`src/rtl/muldiv_unit_if.sv`:
```
// Operand/result bundle between the register file, control unit and the
// multiply/divide unit.
interface muldiv_unit_if #(
    parameter int WIDTH = 32
);
    logic             Start;
    logic [1:0]       Op;
    logic [WIDTH-1:0] A;
    logic [WIDTH-1:0] B;
    logic             WrHi;
    logic             WrLo;
    logic             Busy;
    logic             Done;
    logic [WIDTH-1:0] HI;
    logic [WIDTH-1:0] LO;

    modport master (
        output Start, Op, A, B, WrHi, WrLo,
        input  Busy, Done, HI, LO
    );

    modport slave (
        input  Start, Op, A, B, WrHi, WrLo,
        output Busy, Done, HI, LO
    );
endinterface

```
`src/rtl/muldiv_unit.sv`:
```
// Iterative MIPS multiply/divide unit: one shift-add or restoring shift-subtract
// step per cycle on magnitudes, sign fix-up on commit into HI/LO.
module muldiv_unit #(
    parameter int WIDTH = 32
) (
    input  logic         CLK,
    input  logic         RST,
    muldiv_unit_if.slave bus
);
    typedef enum logic [1:0] {IDLE, RUN, FIX} state_t;

    localparam logic [1:0] OP_MULT = 2'b00;
    localparam logic [1:0] OP_DIV  = 2'b10;

    state_t             state;
    logic [5:0]         cnt;
    logic               is_div;
    logic               neg_q;
    logic               neg_r;
    logic               div_zero;
    logic [WIDTH-1:0]   a_raw;
    logic [WIDTH-1:0]   opnd;
    logic [2*WIDTH-1:0] acc;
    logic [WIDTH-1:0]   hi_q;
    logic [WIDTH-1:0]   lo_q;
    logic               done_q;

    logic               signed_op;
    logic [WIDTH-1:0]   a_abs;
    logic [WIDTH-1:0]   b_abs;
    logic [WIDTH:0]     mul_sum;
    logic [WIDTH:0]     div_cand;
    logic [WIDTH:0]     div_diff;
    logic [2*WIDTH-1:0] step_acc;
    logic [2*WIDTH-1:0] prod_fix;
    logic [WIDTH-1:0]   quot_fix;
    logic [WIDTH-1:0]   rem_fix;

    assign bus.Busy = (state != IDLE);
    assign bus.Done = done_q;
    assign bus.HI   = hi_q;
    assign bus.LO   = lo_q;

    assign signed_op = (bus.Op == OP_MULT) || (bus.Op == OP_DIV);
    assign a_abs     = (signed_op && bus.A[WIDTH-1]) ? -bus.A : bus.A;
    assign b_abs     = (signed_op && bus.B[WIDTH-1]) ? -bus.B : bus.B;

    // Multiply keeps {partial product, remaining multiplier bits} in acc;
    // divide keeps {partial remainder, dividend bits becoming quotient bits}.
    always_comb begin
        // NOTE: default every always_comb output first so no path infers a latch.
        mul_sum  = {1'b0, acc[2*WIDTH-1:WIDTH]} + (acc[0] ? {1'b0, opnd} : '0);
        div_cand = {acc[2*WIDTH-1:WIDTH], acc[WIDTH-1]};
        div_diff = div_cand - {1'b0, opnd};
        step_acc = {mul_sum, acc[WIDTH-1:1]};
        if (is_div) begin
            if (!div_diff[WIDTH]) step_acc = {div_diff[WIDTH-1:0], acc[WIDTH-2:0], 1'b1};
            else                  step_acc = {div_cand[WIDTH-1:0], acc[WIDTH-2:0], 1'b0};
        end
    end

    // Negating the magnitude quotient also yields the 0x80000000 / -1 wrap.
    assign prod_fix = neg_q ? -acc : acc;
    assign quot_fix = neg_q ? -acc[WIDTH-1:0] : acc[WIDTH-1:0];
    assign rem_fix  = neg_r ? -acc[2*WIDTH-1:WIDTH] : acc[2*WIDTH-1:WIDTH];

    always_ff @(posedge CLK or negedge RST) begin
        if (!RST) begin
            state    <= IDLE;
            cnt      <= '0;
            is_div   <= 1'b0;
            neg_q    <= 1'b0;
            neg_r    <= 1'b0;
            div_zero <= 1'b0;
            a_raw    <= '0;
            opnd     <= '0;
            acc      <= '0;
            hi_q     <= '0;
            lo_q     <= '0;
            done_q   <= 1'b0;
        end else begin
            done_q <= 1'b0;
            case (state)
                IDLE: begin
                    if (bus.Start) begin
                        is_div   <= bus.Op[1];
                        neg_q    <= signed_op && (bus.A[WIDTH-1] ^ bus.B[WIDTH-1]);
                        neg_r    <= signed_op && bus.A[WIDTH-1];
                        div_zero <= bus.Op[1] && (bus.B == '0);
                        a_raw    <= bus.A;
                        cnt      <= '0;
                        if (bus.Op[1]) begin
                            acc  <= {{WIDTH{1'b0}}, a_abs};
                            opnd <= b_abs;
                        end else begin
                            acc  <= {{WIDTH{1'b0}}, b_abs};
                            opnd <= a_abs;
                        end
                        state <= RUN;
                    end else begin
                        if (bus.WrHi) hi_q <= bus.A;
                        if (bus.WrLo) lo_q <= bus.A;
                    end
                end
                RUN: begin
                    acc <= step_acc;
                    cnt <= cnt + 6'd1;
                    if (cnt == 6'(WIDTH - 1)) state <= FIX;
                end
                FIX: begin
                    if (!is_div) begin
                        hi_q <= prod_fix[2*WIDTH-1:WIDTH];
                        lo_q <= prod_fix[WIDTH-1:0];
                    end else if (div_zero) begin
                        hi_q <= a_raw;
                        lo_q <= '1;
                    end else begin
                        hi_q <= rem_fix;
                        lo_q <= quot_fix;
                    end
                    done_q <= 1'b1;
                    state  <= IDLE;
                end
                default: state <= IDLE;
            endcase
        end
    end
endmodule

```
`src/flat_wrapper.sv`:
```
// flat-port wrapper written by rule: the top's interface ports become plain ports
module muldiv_unit_flat 
#(
    parameter int WIDTH = 32
)
  (CLK, RST, bus_Start, bus_Op, bus_A, bus_B, bus_WrHi, bus_WrLo, bus_Busy, bus_Done, bus_HI, bus_LO);
  muldiv_unit_if #(.WIDTH(WIDTH)) bus_i ();
  input  logic CLK;
  input  logic RST;
  input wire logic [$bits(bus_i.Start)-1:0] bus_Start;
  input wire logic [$bits(bus_i.Op)-1:0] bus_Op;
  input wire logic [$bits(bus_i.A)-1:0] bus_A;
  input wire logic [$bits(bus_i.B)-1:0] bus_B;
  input wire logic [$bits(bus_i.WrHi)-1:0] bus_WrHi;
  input wire logic [$bits(bus_i.WrLo)-1:0] bus_WrLo;
  output wire logic [$bits(bus_i.Busy)-1:0] bus_Busy;
  output wire logic [$bits(bus_i.Done)-1:0] bus_Done;
  output wire logic [$bits(bus_i.HI)-1:0] bus_HI;
  output wire logic [$bits(bus_i.LO)-1:0] bus_LO;
  assign bus_i.Start = bus_Start;
  assign bus_i.Op = bus_Op;
  assign bus_i.A = bus_A;
  assign bus_i.B = bus_B;
  assign bus_i.WrHi = bus_WrHi;
  assign bus_i.WrLo = bus_WrLo;
  assign bus_Busy = bus_i.Busy;
  assign bus_Done = bus_i.Done;
  assign bus_HI = bus_i.HI;
  assign bus_LO = bus_i.LO;
  muldiv_unit #(.WIDTH(WIDTH)) u_core (.CLK(CLK), .RST(RST), .bus(bus_i));
endmodule
```
`config.mk`:
```
export PLATFORM = asap7
export DESIGN_NAME = muldiv_unit_flat
export DESIGN_NICKNAME = d
export VERILOG_FILES = /design/src/rtl/muldiv_unit_if.sv /design/src/rtl/muldiv_unit.sv /design/src/flat_wrapper.sv
export SDC_FILE = /design/constraint.sdc
export NUM_CORES = 1
export LEC_CHECK = 0
export BUFFER_PORTS_ARGS = -buffer_cell BUFx2_ASAP7_75t_R
export CORE_UTILIZATION = 45
export CORNER = BC
export CTS_CLUSTER_SIZE = 16
export DETAILED_ROUTE_END_ITERATION = 7
export PLACE_DENSITY = 0.72
export SLEW_MARGIN = 20
export SYNTH_ARGS = -nofsm -noshare
export SYNTH_HDL_FRONTEND = slang
export SYNTH_SLANG_ARGS = --single-unit
```
`constraint.sdc`:
```
# times in ps, capacitances in fF
create_clock -name CLK -period 680 [get_ports CLK]
set_clock_uncertainty 15 [all_clocks]
set_input_delay 102 -clock CLK [delete_from_list [all_inputs] [get_ports CLK]]
set_output_delay 102 -clock CLK [all_outputs]
set_load 1 [all_outputs]
```
### After elaboration in Yosys (flattened, before gate mapping)

Index checks and enable logic that the tools add are counted.

| operators by class | value |
|---|---|
| add/sub/neg operators | 8 |
| equal/unequal tests | 9 |
| multiplexer cells | 28 |
| bitwise logic cells | 1 |
| reductions and logical operators | 16 |

Operators by type and width:

| cell | number |
|---|---|
| $mux 32 | 15 |
| $mux 64 | 4 |
| $neg 32->32 | 4 |
| $pmux 32 s2 | 2 |
| $pmux 64 s2 | 1 |
| $neg 64->64 | 1 |
| $add 32x33->33 | 1 |
| $sub 33x32->33 | 1 |
| $logic_not 32->1 | 1 |
| $pmux 6 s2 | 1 |
| $ne 2x2->1 const B | 4 |
| $add 6x1->6 const B | 1 |
| $eq 6x5->1 const B | 1 |
| $mux 6 | 1 |
| $reduce_and 2->1 | 3 |
| $reduce_and 3->1 | 2 |
| $reduce_bool 2->1 | 3 |
| $eq 2x2->1 const B | 2 |
| $logic_and 1x1->1 | 4 |
| $logic_not 2->1 | 2 |
| $mux 2 | 2 |
| $pmux 2 s2 | 1 |
| $eq 2x1->1 const B | 1 |
| $ne 2x1->1 const B | 1 |
| 3 further kinds | 3 |

| word-level totals | value |
|---|---|
| bits in registers | 205 |
| input port bits | 71 |
| logic and storage cells | 74 |

### Depth between registers and ports, before layout

| logic depth | value |
|---|---|
| word-level depth | 7 |
| gate-level depth with buffers | 19 |

### Worst setup path after synthesis

OpenSTA, ideal clock, no wires.

| path | value |
|---|---|
| path type | reg2reg |
| start | register u_core.acc[0] |
| end | register u_core.acc[61] |
| setup time | 14.9 ps |
| arrival | 440.1 ps |
| data required time | 650.1 ps |
| setup slack | 210.0 ps |
| cell stages (with the launch flop) | 20 |
| period minus slack after synthesis | 470.0 ps |
| cells stage by stage | DFFASRHQNx1 > BUFx3 > BUFx2 > BUFx3 > BUFx2 > BUFx3 > BUFx3 > BUFx2 > OR2x2 > FAx1 > INVx1 > AO21x1 > AO221x1 > AO21x1 > AO21x1 > AO21x1 > AO21x1 > OAI22x1 > XOR2x2 > AO221x1 |

| between the ends | value |
|---|---|
| word-level cells in the longest chain between the ends | 4 |

RTL lines:

| what | line | text |
|---|---|---|
| start, declared | muldiv_unit.sv:23 | `logic [2*WIDTH-1:0] acc;` |
| start signal, assigned | muldiv_unit.sv:93 | `acc <= {{WIDTH{1'b0}}, a_abs};` |
| start signal, assigned | muldiv_unit.sv:96 | `acc <= {{WIDTH{1'b0}}, b_abs};` |
| start signal, assigned | muldiv_unit.sv:106 | `acc <= step_acc;` |
| $mux 32 | muldiv_unit.sv:52 | `mul_sum = {1'b0, acc[2*WIDTH-1:WIDTH]} + (acc[0] ? {1'b0, opnd} : '0);` |
| $add 32x33->33 | muldiv_unit.sv:52 |  |
| $mux 64 | muldiv_unit.sv:56 | `if (is_div) begin` |
| $pmux 64 s2 | muldiv_unit.sv:83 | `case (state)` |

No other way between the ends.
A chain may end at the register's enable or synchronous reset.

### Worst setup path after layout

| path | value |
|---|---|
| start | register u_core.acc[57] |
| end | register u_core.acc[34] |

| between the ends | value |
|---|---|
| word-level cells in the longest chain between the ends | 4 |

RTL lines:

| what | line | text |
|---|---|---|
| $sub 33x32->33 | muldiv_unit.sv:54 | `div_diff = div_cand - {1'b0, opnd};` |
| $mux 64 | muldiv_unit.sv:57 | `if (!div_diff[WIDTH]) step_acc = {div_diff[WIDTH-1:0], acc[WIDTH-2:0], 1'b1};` |
| $mux 64 | muldiv_unit.sv:56 |  |
| $pmux 64 s2 | muldiv_unit.sv:83 |  |

No other way between the ends.

==> flow_summary_export.csv <==
group,metric,value,unit
status,status,"finished, final reports clean",
sta,fin_crit,482,ps
worst_setup_path,cp.required,724,ps
clock_tree,cts_hold_buf,0,
placement,place_hpwl,7040,um
route,firstDrtPassIters,6,
worst_setup_path,worstPathMaxFanout,24,
clock_tree,clk_pin_slew,13,ps
finish,antenna-diode-count,0,
worst_hold_path,holdPathEnd,"u_core.bus.LO[11]",
finish,num-fill-cells,3489,
worst_setup_path,ff2ff_setup_slack,198,ps
floorplan,dieHeight,28.6,um
worst_hold_path,hold_depth,1,
global_route,grt_max_degree,118,
worst_hold_path,hold_class,"register to register",
sta,rsz0062_at_grt,"no",
floorplan,core,703,um^2
synthesis,synth_cell_types,56,
global_route,overflow,0,
finish,layout_commonest_cell,"AO21x1",
floorplan,die_w,28.6,um
floorplan,initial_core_util,45.4,%
sta,max_freq,2070,MHz
worst_setup_path,crit_path_start_kind,"register",
clock_tree,cts_tree,"done",
worst_setup_path,r2r-end,"u_core.acc[34]",
worst_setup_path,reg2reg_from,"u_core.acc[57]",
synthesis,syn_area,319,um^2
clock_tree,numCtsBuffers,16,
finish,fin_nets,2782,
route,drc,0,
clock_tree,post-cts-setup-buffers,0,
synthesis,seq_area_frac_synth,24.3,%
floorplan,ios,137,
floorplan,num_rows,98,
finish,area_growth,4.87,%
pwr,leakagePower,198,nW
route,route.vias.total,26903,
sta,worst_pin_slew,236,ps
sta,hold_viol_final,0,
floorplan,dieArea,820,um^2
sta,fin_crit_sh,70.9,%
synthesis,synth_seq_cells,205,
clock_tree,htreeDepth,1,
worst_setup_path,crit_type,"register to register",
worst_setup_path,end_kind,"register",
global_route,first_global_vias,22654,
sta,slew_viol_final,0,
finish,layout_common_cells,"294 x AO21x1, 213 x XNOR2x2, 205 x DFFASRHQNx1, 205 x TIEHIx1, 202 x INVx1",
placement,port_buffers,136,
synthesis,ys_warn_count,1,
sta,finalSetupViolations,0,
route,avgViaCountPerCell,9.10,
sta,maxSlewHeadroom,26.3,%
job,maxCapViolCount,0,
worst_hold_path,min_from,"u_core.bus.LO[11]",
route,drt_iter0_markers,953,
worst_setup_path,crit_start,"u_core.acc[57]",
synthesis,syn_inst,2565,
route,wl_per_cell,3.21,um
clock_tree,cts_buffer_depth,3,
clock_tree,clkLatencyLatePin,67,ps
pwr,vdd_ir_drop_max,0.00356,V
sta,finalSetupTns,0,ps
route,antenna_left,0,
clock_tree,cts_resized,0,
route,wl,9500,um
clock_tree,root_buffer,"BUFx8",
pwr,power_density,8290,nW/um^2
synthesis,syn_avg_cell_area,0.125,um^2
worst_setup_path,r2r_cells,10,
placement,place_congestion,0.628,
worst_setup_path,worstPathArrival,526,ps
global_route,grt_use_total,13.2,%
pwr,finalPower,2.78,mW
finish,drive_above_1_share,37.2,%
clock_tree,cts_sinks,205,
global_route,grt_pass1_wl,13700,um
## worst max-delay path, stage by stage (launching register included)
cell and delay [ps]:
DFFASRHQNx1 76, INVx1 42, OA211x2 31, OR3x1 21, OA21x2 19, AO221x1 41, NOR3x1 18, AO221x1 99
OA31x2 45, XNOR2x2 25, AO222x2 30
## worst max path at each step
stage / endpoint / slack (ps) / cells past startpoint
after floorplan: u_core.acc[61] / 210 / 19
after global placement: u_core.acc[36] / 222 / 10
after detailed placement: u_core.acc[36] / 216 / 10
after CTS: u_core.acc[36] / 213 / 10
after global routing: u_core.acc[32] / 197 / 10
final: u_core.acc[34] / 198 / 10
## metrics by stage
| step | instances | setup slack (ps) | cell area (um^2) | utilization [%] | hold slack [ps] |
|---|---|---|---|---|---|
| after floorplan | 2769 | 210 | 328 | - | 21.9 |
| after global placement | 2935 | 222 | 329 | 46.8 | 23.1 |
| after detailed placement | 2935 | 216 | 329 | 46.8 | 23.3 |
| after CTS | 2954 | 213 | 334 | 47.6 | 23.6 |
| after global routing | 2956 | 197 | 335 | 47.7 | 24.1 |
| final | 2956 | 198 | 335 | 47.7 | 23.2 |
## metal layers
metal  vias up  part of all wire, %  routed length (um)  global-route usage [%]
M1        9172                    -                   -                       -
M2       14792                   31                2920                    30.1
M3        2681                   50                4760                    27.7
M4         251                   15                1420                    3.17
M5           7                  4.2                 402                    3.22
M6           0                0.095                   9                       0
M7           -                    0                   0                       0
## Yosys cell counts (all sizes together)
master	instances	area share, %
TIEHI	1	0.014
DFFASRHQN	205	24
MAJ	30	1.2
OA21	159	5.1
OR3	116	3.2
OAI22	16	0.73
AO211	3	0.22
OA222	1	0.055
OR5	16	0.59
NOR3	11	0.55
AO32	20	0.73
FA	2	0.13
XOR2	22	1.1
AO31	5	0.37
AND4	43	1.4
AO221	58	2.6
OAI21	46	1.7
OA33	4	0.18
OR2	55	1.5
AOI22	14	0.64
NAND2	118	3.2
NOR2	105	2.9
OR4	35	1.1
OA31	20	1.4
AO222	19	1.0
NAND3	6	0.30
AO21	295	8.1
BUF	232	5.6
AOI21	45	1.6
AOI211	9	0.49
AND3	99	2.7
XNOR2	229	12
AO22	7	0.29
AOI221	1	0.064
AND5	25	1.0
OA211	138	5.0
AND2	136	3.8
OA22	10	0.46
INV	209	2.9
## report_power, final
part | total [mW] | internal [mW] | leakage [nW] | switching, mW
clock | 0.391 | 0.216 | 5.22 | 0.176
sequential | 0.742 | 0.543 | 23.9 | 0.199
combinational | 1.65 | 0.899 | 169 | 0.747
total | 2.78 | 1.66 | 198 | 1.12
## cell families after synthesis
group | count (synthesis) | share of synthesized area [%]
AO/OA/AOI/OAI | 870 | 30.8
XOR/XNOR | 251 | 12.7
AND/OR/NAND/NOR | 765 | 22.3
adder cells (fa/ha/maj) | 32 | 1.36
buffers and inverters | 441 | 8.53
other | 1 | 0.0137
flip-flops | 205 | 24.3
## sequential cells by signal (all words and copies together) (netlist names)
register,flops
u_core.is_div,1
u_core.bus.HI,32
u_core.neg_r,1
u_core.acc,64
u_core.cnt,6
u_core.bus.LO,32
u_core.state,2
u_core.a_raw,32
u_core.div_zero,1
u_core.bus.Done,1
u_core.neg_q,1
u_core.opnd,32
## cell type report
cell class	count	area [um^2]	share of cell area (%)
clock buffer	19	5.26	1.57
inverter	209	9.26	2.76
multi-input combinational	1918	214	64.0
sequential	205	77.7	23.2
tap	246	7.17	2.14
tie	205	8.97	2.68
timing repair buffer	154	12.2	3.63
(Power assumes the default switching activity.)
